$ cat config.mk
export PLATFORM = ihp-sg13g2
export DESIGN_NAME = decypher
export DESIGN_NICKNAME = d
export VERILOG_FILES = /design/src/rtl/decypher.sv
export SDC_FILE = /design/constraint.sdc
export NUM_CORES = 1
export LEC_CHECK = 0
export ABC_AREA = 1
export BUFFER_PORTS_ARGS = -buffer_cell sg13g2_buf_1
export CAP_MARGIN = 5
export CORE_MARGIN = 20
export CORE_UTILIZATION = 30
export CTS_CLUSTER_SIZE = 4
export DETAILED_ROUTE_END_ITERATION = 10
export PLACE_DENSITY = 0.45
export SETUP_SLACK_MARGIN = 0.1
export SYNTH_ARGS = -nofsm -noshare
export SYNTH_HDL_FRONTEND = slang
export SYNTH_SLANG_ARGS = --single-unit
$ cat constraint.sdc
create_clock -name clk_i -period 2.06 [get_ports clk_i]
set_clock_uncertainty 0.05 [all_clocks]
set_input_delay 0.103 -clock clk_i [delete_from_list [all_inputs] [get_ports clk_i]]
set_output_delay 0.103 -clock clk_i [all_outputs]
set_load 0.005 [all_outputs]
$ cat src/rtl/decypher.sv
// decypher: recovers a MSG_SIZE-bit plaintext from a ciphertext and a stream
// of KEY_SIZE-bit key blocks, XORing one block per accepted key beat,
// most-significant block first. Start/busy/done control handshake.
module decypher #(
    parameter int MSG_SIZE = 32,
    parameter int KEY_SIZE = 8
) (
    input  logic                clk_i,
    input  logic                rst_n_i,
    input  logic                start_i,
    input  logic [MSG_SIZE-1:0] cipher_i,
    input  logic                key_valid_i,
    input  logic [KEY_SIZE-1:0] key_i,
    output logic                key_ready_o,
    output logic                busy_o,
    output logic                done_o,
    output logic [MSG_SIZE-1:0] plain_o
);

    localparam int N     = MSG_SIZE / KEY_SIZE;
    localparam int CNT_W = (N > 1) ? $clog2(N) : 1;
    localparam logic [CNT_W-1:0] LAST_BLK = CNT_W'(N - 1);

    localparam logic [0:0] S_IDLE = 1'b0;
    localparam logic [0:0] S_RUN  = 1'b1;

    logic [0:0]          state_q, state_d;
    logic [CNT_W-1:0]    cnt_q,   cnt_d;
    logic [MSG_SIZE-1:0] shreg_q, shreg_d;
    logic [MSG_SIZE-1:0] acc_q,   acc_d;
    logic [MSG_SIZE-1:0] plain_q, plain_d;
    logic                done_q,  done_d;

    logic                beat;
    logic [KEY_SIZE-1:0] blk;
    logic [MSG_SIZE-1:0] acc_shift;

    // Handshake outputs come straight from the state register so that
    // key_ready never combinationally depends on key_valid.
    assign busy_o      = (state_q == S_RUN);
    assign key_ready_o = (state_q == S_RUN);
    assign done_o      = done_q;
    assign plain_o     = plain_q;

    assign beat      = key_valid_i && key_ready_o;
    assign blk       = shreg_q[MSG_SIZE-1 -: KEY_SIZE] ^ key_i;
    assign acc_shift = {acc_q[MSG_SIZE-KEY_SIZE-1:0], blk};

    // Next-state logic: load on start in IDLE, consume one block per beat in RUN.
    always_comb begin
        state_d = state_q;
        cnt_d   = cnt_q;
        shreg_d = shreg_q;
        acc_d   = acc_q;
        plain_d = plain_q;
        done_d  = 1'b0;
        case (state_q)
            S_IDLE: begin
                if (start_i) begin
                    shreg_d = cipher_i;
                    cnt_d   = '0;
                    acc_d   = '0;
                    state_d = S_RUN;
                end
            end
            default: begin
                if (beat) begin
                    shreg_d = shreg_q << KEY_SIZE;
                    acc_d   = acc_shift;
                    cnt_d   = cnt_q + 1'b1;
                    if (cnt_q == LAST_BLK) begin
                        plain_d = acc_shift;
                        done_d  = 1'b1;
                        state_d = S_IDLE;
                    end
                end
            end
        endcase
    end

    // State registers with synchronous active-low reset taking priority.
    always_ff @(posedge clk_i) begin
        if (!rst_n_i) begin
            state_q <= S_IDLE;
            cnt_q   <= '0;
            shreg_q <= '0;
            acc_q   <= '0;
            plain_q <= '0;
            done_q  <= 1'b0;
        end else begin
            state_q <= state_d;
            cnt_q   <= cnt_d;
            shreg_q <= shreg_d;
            acc_q   <= acc_d;
            plain_q <= plain_d;
            done_q  <= done_d;
        end
    end

endmodule

Word-level counts from Yosys, hierarchy flattened
Index checks and enable logic that the tools add are counted.
- memory bits (read-only): 0
- output and inout port bits: 35
- latch bits: 0
- logic and storage cells: 29
- register bits: 92
- bits in writable memories: 0
- memories: 0
- input port bits: 44
- bitwise operators: 1
- muxes and demuxes: 14
- $lt $le $gt $ge: 0
- multipliers: 0
- reductions and logical operators: 5
- add/sub/neg operators: 1
- shift-type cells: 0
- eq/ne operators: 2
- divide/modulo/power cells: 0
- operators by type and width (operator ; count):
    2-to-1 mux 32 bit ; 3
    2-to-1 mux 24 bit ; 3
    bitwise XOR 8 bit ; 1
    2-to-1 mux 2 bit ; 3
    AND reduction 3 bit ; 2
    2-to-1 mux 1 bit ; 5
    adder 2 x 1 -> 2 bit, second input constant ; 1
    == test 2 bit, second input constant ; 1
    != test 2 x 1 -> 1 bit, second input constant ; 1
    AND reduction 2 bit ; 1
    nonzero test 2 bit ; 1
    logical AND 1 bit ; 1

Longest topological paths before layout
Gate-level depths: netlist (run 1).
- depth after elaboration: 4
- depth in mapped cells: 7
- depth with buffers taken out: 6

Least setup slack after synthesis (run 1)
No wires, ideal clock.
- path kind: reg-to-reg
- from: reg state_q (netlist: busy_o)
- to: reg plain_q[2] (netlist: plain_o[2])
- data arrival time: 0.776 ns
- period minus slack after synthesis: 0.942 ns
- required time: 1.893 ns
- setup time: 0.117 ns
- slack: 1.118 ns
- cell stages (with the launch flop): 6
- buffers on the path: 1
- path through: dfrbpq_1 nand2_2 nor3_2 buf_8 nand2_1 nand2_1
- longest elaborated chain between the ends: 2
- RTL lines (element ; RTL line ; source):
    start, declared ; 27 ; logic [0:0] state_q, state_d;
    start signal, assigned ; 91 ; state_q <= state_d;
    logical AND 1 bit ; 45 ; assign beat = key_valid_i && key_ready_o;
    AND reduction 3 bit (no source line) (*) ; n/a ;
    end signal, assigned ; 95 ; plain_q <= plain_d;
    end, declared ; 31 ; logic [MSG_SIZE-1:0] plain_q, plain_d;
Every way passes the cells marked *; elsewhere a longest branch is shown, timed or not.
A chain may end at the register's enable or synchronous reset.

Worst setup path after layout (run 1)
- from: reg state_q (netlist: busy_o)
- to: reg acc_q[10]
- longest elaborated chain between the ends: 3
- elaborated cells between the ends (all ways): 5
- classes of those cells: eq/ne (1); mux (1); reduce/logical (3)
- RTL lines (element ; RTL line ; source):
    logical AND 1 bit ; 45 ;
    != test 2 x 1 -> 1 bit (no source line) ; n/a ;
    AND reduction 2 bit (no source line) ; n/a ;
    end signal, assigned ; 87 ; acc_q <= '0;
    end signal, assigned ; 94 ; acc_q <= acc_d;
    end, declared ; 30 ; logic [MSG_SIZE-1:0] acc_q, acc_d;
Several ways; a longest one is shown, not always the timed one.

==> results_dict.tcl, run 1 <==
set metrics [dict create \
    status "complete, but fails checks" \
    violations "fanout limit" \
    antenna_found_initial 0 \
    setup_slack_ns 0.644 \
    clock-sinks 92 \
    cts_root_buf "buf_8" \
    routed_wl_um 15400 \
    routed_via_density 4.86 \
    gr-total-overflow 0 \
    grt_max_degree 17 \
    drc 0 \
    drive_gt1_frac 0.0288 \
    p_per_area_nw_per_um2 444 \
    drtAntennaViolNets 0 \
    wire_per_inst_um 21.2 \
    final_cell_area_sq_um 10100 \
    yosys_warnings 1 \
    leakage_nw 1010 \
    start_util 0.308 \
    ys.flop_type "dfrbpq_1" \
    synth_top_area_cell "dfrbpq_1" \
    fp.coreArea_sq_um 25800 \
    gp_congestion 0.532 \
    post-place-ws_ns 0.664 \
    wl_metal2_um 8780 \
    drv_slew 0 \
    cts_buffer_depth 2 \
    final-setup-viol-count 0 \
    hpwl_um 12400 \
    timing.setup.tns_ns 0 \
    peakVddDrop_mv 43.9 \
    hold_viol 0 \
    synth.top_cell.area_share 0.569 \
    metal3WireLength_um 6590 \
    grt_pass1_vias 3894 \
    cts-htree-levels 4 \
    required_ns 2.18 \
    max_slew_margin 0.918 \
    vias 3536 \
    die_h_um 203 \
    ys_top_cells_by_count "nand2_1, dfrbpq_1, nor2_1" \
    netlist-cell-type-count 18 \
    finalCritPeriodShare 0.687 \
    die_x_um 203 \
    seq_area_frac_synth 0.569 \
    io-pin-count 79 \
    syn_inst 515 \
    crit_fanout 8 \
    place_area_sq_um 9170 \
    cts_resized 0 \
    start_kind "flip-flop" \
    n_antenna_cell 0 \
    tightest_slew_ns 0.205 \
    path_class "reg2reg" \
    taps 0 \
    io_buffers 78 \
    endpoint_kind "flip-flop" \
    max_freq_mhz 706 \
    rows 42 \
    drtIter0Drc 114 \
    drt-pass1-iter-count 4 \
    area_growth_pct 27.5 \
    nets 770 \
    drv_fanout 1 \
    synth_area_leaders "dfrbpq_1, nand2_1, nand3_1, nor2_1, a21oi_1" \
    ys_ff_latch 92 \
    die_area_sq_um 41000 \
    synth_most_common_cell "nand2_1" \
    grt_use_total 0.0528 \
    hold_ws_ns 0.0166 \
    clk_latency_ns 0.30 \
    syn-cell-area_sq_um 7920 \
    grt_pass1_wl_um 24800 \
    cts_tree "built" \
    rsz0062_at_grt "false" \
    worstPathArrival_ns 1.53 \
    maxCapViolCount 0 \
    dr_wl_metal4_um 69 \
    finalCriticalPeriod_ns 1.42 \
    clk_pin_slew_ns 0.03 \
    syn_area_per_cell_sq_um 15.4 \
    cts_buffers 17 \
    hold_path_class "in2reg" \
]
routing by layer:
| metal | global-route usage | part of all wire | vias to the layer above |
|---|---|---|---|
| Metal1 | - | - | 2043 |
| Metal4 | 0.000215 | 0.0045 | 0 |
| Metal2 | 0.135 | 0.57 | 1475 |
| Metal5 | 0 | 0 | - |
| Metal3 | 0.0821 | 0.43 | 18 |
report_power, final:
| group | internal (mW) | switching, mW | total [mW] |
|---|---|---|---|
| clock | 1.17 | 0.547 | 1.72 |
| combinational | 0.0946 | 0.159 | 0.254 |
| sequential | 2.49 | 0.0188 | 2.51 |
final timing paths:
check / start / to / slack (ns) / depth (start not counted)
setup / recovery: busy_o / acc_q[10] / 0.64 / 7
hold / removal: cipher_i[29] / shreg_q[29] / 0.02 / 5
setup reg to reg: busy_o / acc_q[10] / 0.64 / 7
hold reg to reg: plain_o[15] / plain_o[15] / 0.23 / 2
state kept, by name, indices dropped and copies added, names as in the netlist:
| signal | count |
|---|---|
| acc_q | 24 |
| shreg_q | 32 |
| plain_o | 32 |
| done_o | 1 |
| busy_o | 1 |
| cnt_q | 2 |
worst max-delay path, cell delays in order (launching register included):
cell and delay [ns]:
dfrbpq_1 0.21, nand2_2 0.09, buf_1 0.17, buf_1 0.18, buf_1 0.19, buf_1 0.19, nand3_1 0.12, a21oi_1 0.09
cell usage in the layout (no fill, tap or decap), types with 8 or more instances in the layout:
| master | instances |
|---|---|
| a21oi_1 | 34 |
| nand3b_1 | 10 |
| buf_1 | 125 |
| buf_16 | 16 |
| dlygate4sd3_1 | 10 |
| xor2_1 | 8 |
| nor2_1 | 51 |
| nand3_1 | 46 |
| o21ai_1 | 25 |
| dfrbpq_1 | 92 |
| nand2_1 | 180 |
| inv_1 | 32 |
| tiehi | 92 |
cell families (layout without fill, tap and decap cells):
family / Yosys count / count (layout) / synth area share
AO/OA/AOI/OAI: 59 / 59 / 0.0676
XOR/XNOR: 8 / 8 / 0.0147
buffers and inverters: 64 / 186 / 0.0621
flip-flops: 92 / 92 / 0.569
other: 1 / 92 / 0.000916
AND/OR/NAND/NOR: 291 / 291 / 0.286
layout make-up:
type | count | area (sq um)
Fill cell | 1714 | 15700
Sequential cell | 92 | 4510
Multi-Input combinational cell | 358 | 2920
Timing Repair Buffer | 136 | 1080
Clock buffer | 17 | 749
Tie cell | 92 | 668
Inverter | 29 | 160
Clock inverter | 4 | 21.8
repair_timing:
action	4_1_cts	5_1_grt
setup buffers	0	0
hold buffers	10	0
endpoints found under the hold margin	10	0
through the flow:
stage,instances,utilization,power (mW)
after global placement,697,0.356,2.78
after global routing,728,0.392,4.64
after detailed placement,697,0.356,2.78
final,728,0.392,4.48
after CTS,728,0.392,4.54
after floorplan,606,-,2.70
No activity file was read; power rests on OpenSTA's default activity.
==> inputs of run 2 (changes only) <==
Clock period 2.06 ns to 1.4 ns, I/O delays scaled along.
==> results_dict.tcl, run 2 (synthesis results as in run 1) <==
set metrics [dict create \
    status "complete, but fails checks" \
    violations "fanout limit" \
    hold_ws_ns 0.0137 \
    gp_congestion 0.535 \
    drv_slew 0 \
    max_freq_mhz 845 \
    clock-sinks 92 \
    hpwl_um 12400 \
    drv_fanout 1 \
    io-pin-count 79 \
    cts_root_buf "buf_8" \
    grt_max_degree 17 \
    grt_use_total 0.0537 \
    cts_buffer_depth 2 \
    rows 42 \
    finalCritPeriodShare 0.845 \
    tightest_slew_ns 0.265 \
    peakVddDrop_mv 17.9 \
    cts_buffers 17 \
    maxCapViolCount 0 \
    grt_pass1_wl_um 25200 \
    max_slew_margin 0.894 \
    drive_gt1_frac 0.0453 \
    drt-pass1-iter-count 4 \
    use_metal3 0.0848 \
    layout_commonest_cell "nand2_1" \
    area_growth_pct 32.3 \
    antenna_found_initial 0 \
    timing.setup.tns_ns 0 \
    layout_common_cells "nand2_1, buf_1, dfrbpq_1, tiehi, nor2_1" \
    hold_path_class "in2reg" \
    gr-total-overflow 0 \
    clk_pin_slew_ns 0.03 \
    required_ns 1.52 \
    vias 3572 \
    io_buffers 78 \
    cts_tree "built" \
    finalCriticalPeriod_ns 1.18 \
    start_kind "flip-flop" \
    worstPathArrival_ns 1.30 \
    routed_wl_um 15500 \
    leakage_nw 995 \
    p_per_area_nw_per_um2 632 \
    clk_latency_ns 0.30 \
    drtAntennaViolNets 0 \
    routed_via_density 4.76 \
    grtUsagemetal4 0 \
    die_h_um 203 \
    cts-htree-levels 4 \
    start_util 0.308 \
    drc 0 \
    rsz0062_at_grt "false" \
    crit_fanout 8 \
    die_area_sq_um 41000 \
    hold_viol 0 \
    n_antenna_cell 0 \
    endpoint_kind "flip-flop" \
    taps 0 \
    nets 793 \
    die_x_um 203 \
    grt_use_metal2 0.136 \
    busiest_layer "Metal2" \
    final-setup-viol-count 0 \
    grt_pass1_vias 3974 \
    fp.coreArea_sq_um 25800 \
    drtIter0Drc 106 \
    wire_per_inst_um 20.7 \
    path_class "reg2reg" \
]
## run 2: report_power, final
| group | total (mW) | switching [mW] | internal (mW) |
|---|---|---|---|
| combinational | 0.418 | 0.241 | 0.177 |
| sequential | 3.70 | 0.0291 | 3.67 |
| clock | 2.51 | 0.792 | 1.72 |
## run 2: path summary, 6_finish.rpt
path	from	to	slack [ns]	depth (start not counted)
max reg2reg	busy_o	acc_q[15]	0.22	7
min	cipher_i[11]	shreg_q[11]	0.01	5
max	busy_o	acc_q[15]	0.22	7
min reg2reg	plain_o[11]	plain_o[11]	0.23	2
## run 2: area by class of cell
class                      count  area [sq um]
clock buffer                  17           749
multi-input combinational    358          2920
timing repair buffer         159          1460
tie                           92           668
sequential                    92          4510
inverter                      29           161
clock inverter                 4          21.8
fill                        1675         15300
## run 2: worst max-delay path: stages (launching register included)
cell and delay [ns]:
dfrbpq_1 0.27, inv_1 0.07, nand2_1 0.05, buf_2 0.13, buf_2 0.15, buf_1 0.16, nand3_1 0.10, a21oi_1 0.08
## run 2: timing repair
item | in CTS | in global routing
endpoints found under the hold margin | 36 | 0
hold buffers | 31 | 0
setup buffers | 0 | 0
resized for setup | 0 | 6
setup endpoints to repair | 0 | 25
## run 2: metal layers
layer / vias up / wire length [um]
Metal2: 1468 / 8780
Metal4: 2 / 58
Metal1: 2087 / -
Metal3: 15 / 6680
Metal5: - / 2
## run 2: through the flow
step / setup slack [ns] / utilization / instances / area, sq um / power [mW]
finish: 0.217 / 0.407 / 751 / 10500 / 6.63
global route: 0.108 / 0.407 / 751 / 10500 / 6.86
CTS: 0.121 / 0.407 / 751 / 10500 / 6.70
detailed placement: 0.141 / 0.357 / 699 / 9200 / 4.10
global placement: 0.210 / 0.357 / 699 / 9200 / 4.10
floorplan: 0.458 / - / 606 / 8580 / 3.97
==> inputs of run 3 (changes only) <==
Settings changed: PLACE_DENSITY 0.45 to 0.47.
Clock period 1.4 ns to 1.05 ns, I/O delays scaled along.
==> results_dict.tcl, run 3 (synthesis results as in run 1) <==
set metrics [dict create \
    status "complete, but fails checks" \
    violations "fanout limit" \
    hold_path_class "in2reg" \
    finalCritPeriodShare 0.930 \
    tightest_slew_ns 0.200 \
    fin_util 0.439 \
    regArea_sq_um 4510 \
    layout_common_cells "nand2_1, buf_1, tiehi" \
    ff2ff_path_depth 6 \
    power_frac_seq 0.551 \
    cts_buffers 17 \
    switching_share 0.162 \
    leakage_nw 962 \
    routed_via_density 4.85 \
    area_growth_pct 42.8 \
    wl_metal2_um 9060 \
    n_antenna_cell 0 \
    cts-htree-levels 4 \
    start_kind "flip-flop" \
    required_ns 1.19 \
    cts_buffer_depth 2 \
    die_area_sq_um 41000 \
    clock-sinks 92 \
    clk_latency_ns 0.30 \
    nets 815 \
    grt_max_degree 17 \
    drt-pass1-iter-count 4 \
    r2r_slack_ns 0.07 \
    endpoint_kind "flip-flop" \
    finalCriticalPeriod_ns 0.977 \
    whs_path_depth 4 \
    start_util 0.308 \
    hold_viol 0 \
    final-setup-viol-count 0 \
    timing.setup.tns_ns 0 \
    hold_start "key_valid_i" \
    p_per_area_nw_per_um2 791 \
    layout_commonest_cell "nand2_1" \
    drive_gt1_frac 0.141 \
    io_buffers 78 \
    post-place-ws_ns 0.0303 \
    clkPwrFrac 0.376 \
    min_to "busy_o" \
    cts_root_buf "buf_8" \
    dp.cells 707 \
    cts_tree "built" \
    die_x_um 203 \
    fill_cells 1622 \
    routed_wl_um 16300 \
    die_h_um 203 \
    max_freq_mhz 1020 \
    fp.coreArea_sq_um 25800 \
    internal-power_mw 7.49 \
    drtIter0Drc 121 \
    metal3WireLength_um 7100 \
    worstPathArrival_ns 1.11 \
    timing.rr.start "busy_o" \
    vias 3748 \
    taps 0 \
    drtAntennaViolNets 0 \
    maxCapViolCount 0 \
    grt_use_total 0.0544 \
    wire_per_inst_um 21.1 \
    io-pin-count 79 \
    rows 42 \
    drc 0 \
    path_class "reg2reg" \
    multi_input_area_sq_um 3060 \
    power_frac_comb 0.073 \
    peakVddDrop_mv 67.5 \
    grt_pass1_vias 4060 \
    worstReg2RegEnd "plain_o[4]" \
    drv_fanout 1 \
    gr-total-overflow 0 \
    hpwl_um 12600 \
    antenna_found_initial 0 \
    dr_wl_metal4_um 176 \
    stdcell_count 773 \
    p_sw_mw 1.45 \
    hold_ws_ns 0.0420 \
    clk_pin_slew_ns 0.03 \
    gp_congestion 0.536 \
    rsz0062_at_grt "true" \
    grt_pass1_wl_um 25700 \
    crit_fanout 6 \
    max_slew_margin 0.920 \
    setup_slack_ns 0.0732 \
    drv_slew 0 \
]
## run 3: changes by cell type in the layout (fill, tap and decap cells not counted), sizes merged
cell,before,now
dlygate4sd3,31,40
buf,145,158
## run 3: final cells by class
cell class / count / area share
multi-input cells: 358 / 0.270
flip-flops and latches: 92 / 0.399
clock inverters: 4 / 0.00192
inverters: 29 / 0.0149
clock buffers: 17 / 0.0662
repair buffers: 181 / 0.189
tie cells: 92 / 0.0590
## run 3: what timing repair did
action | 4_1_cts | 5_1_grt
hold buffers | 40 | 0
pin swaps | 2 | 21
setup endpoints to repair | 81 | 78
setup buffers | 1 | 4
hold endpoints to repair | 44 | 0
resized for setup | 22 | 74
## run 3: power groups by stage
stage	Combinational [mW]	Clock, mW	Sequential (mW)
global placement	0.513	0	4.97
finish	0.655	3.36	4.93
floorplan	0.339	0	4.96
detailed placement	0.514	0	4.97
global route	0.742	3.56	4.94
CTS	0.616	3.45	4.93
## run 3: how the worst max path moves through the flow
stage	start	to	slack, ns
after floorplan	busy_o	plain_o[2]	0.11
after global placement	busy_o	shreg_q[30]	0.03
after detailed placement	busy_o	shreg_q[30]	0.03
after CTS	busy_o	plain_o[5]	0.08
after global routing	busy_o	plain_o[5]	0.03
final	busy_o	plain_o[4]	0.07
## run 3: worst max-delay path, stage by stage, from the launching register on
cell      delay [ns]
dfrbpq_2        0.19
nand2_2         0.10
nor3_2          0.21
buf_8           0.15
buf_8           0.08
nand2_2         0.05
nand2_1         0.04
## run 3: stage by stage
step	cell area (sq um)	total power, mW
2_1_floorplan	8580	5.30
3_3_place_gp	9370	5.48
3_5_place_dp	9370	5.49
4_1_cts	10900	8.99
5_1_grt	11300	9.24
6_report	11300	8.94
## run 3: layer usage
layer	up-vias	global-route usage	part of all wire
Metal1	2131	-	-
Metal2	1589	0.135	0.55
Metal3	28	0.0878	0.43
Metal4	0	0	0.011
Metal5	-	0	0
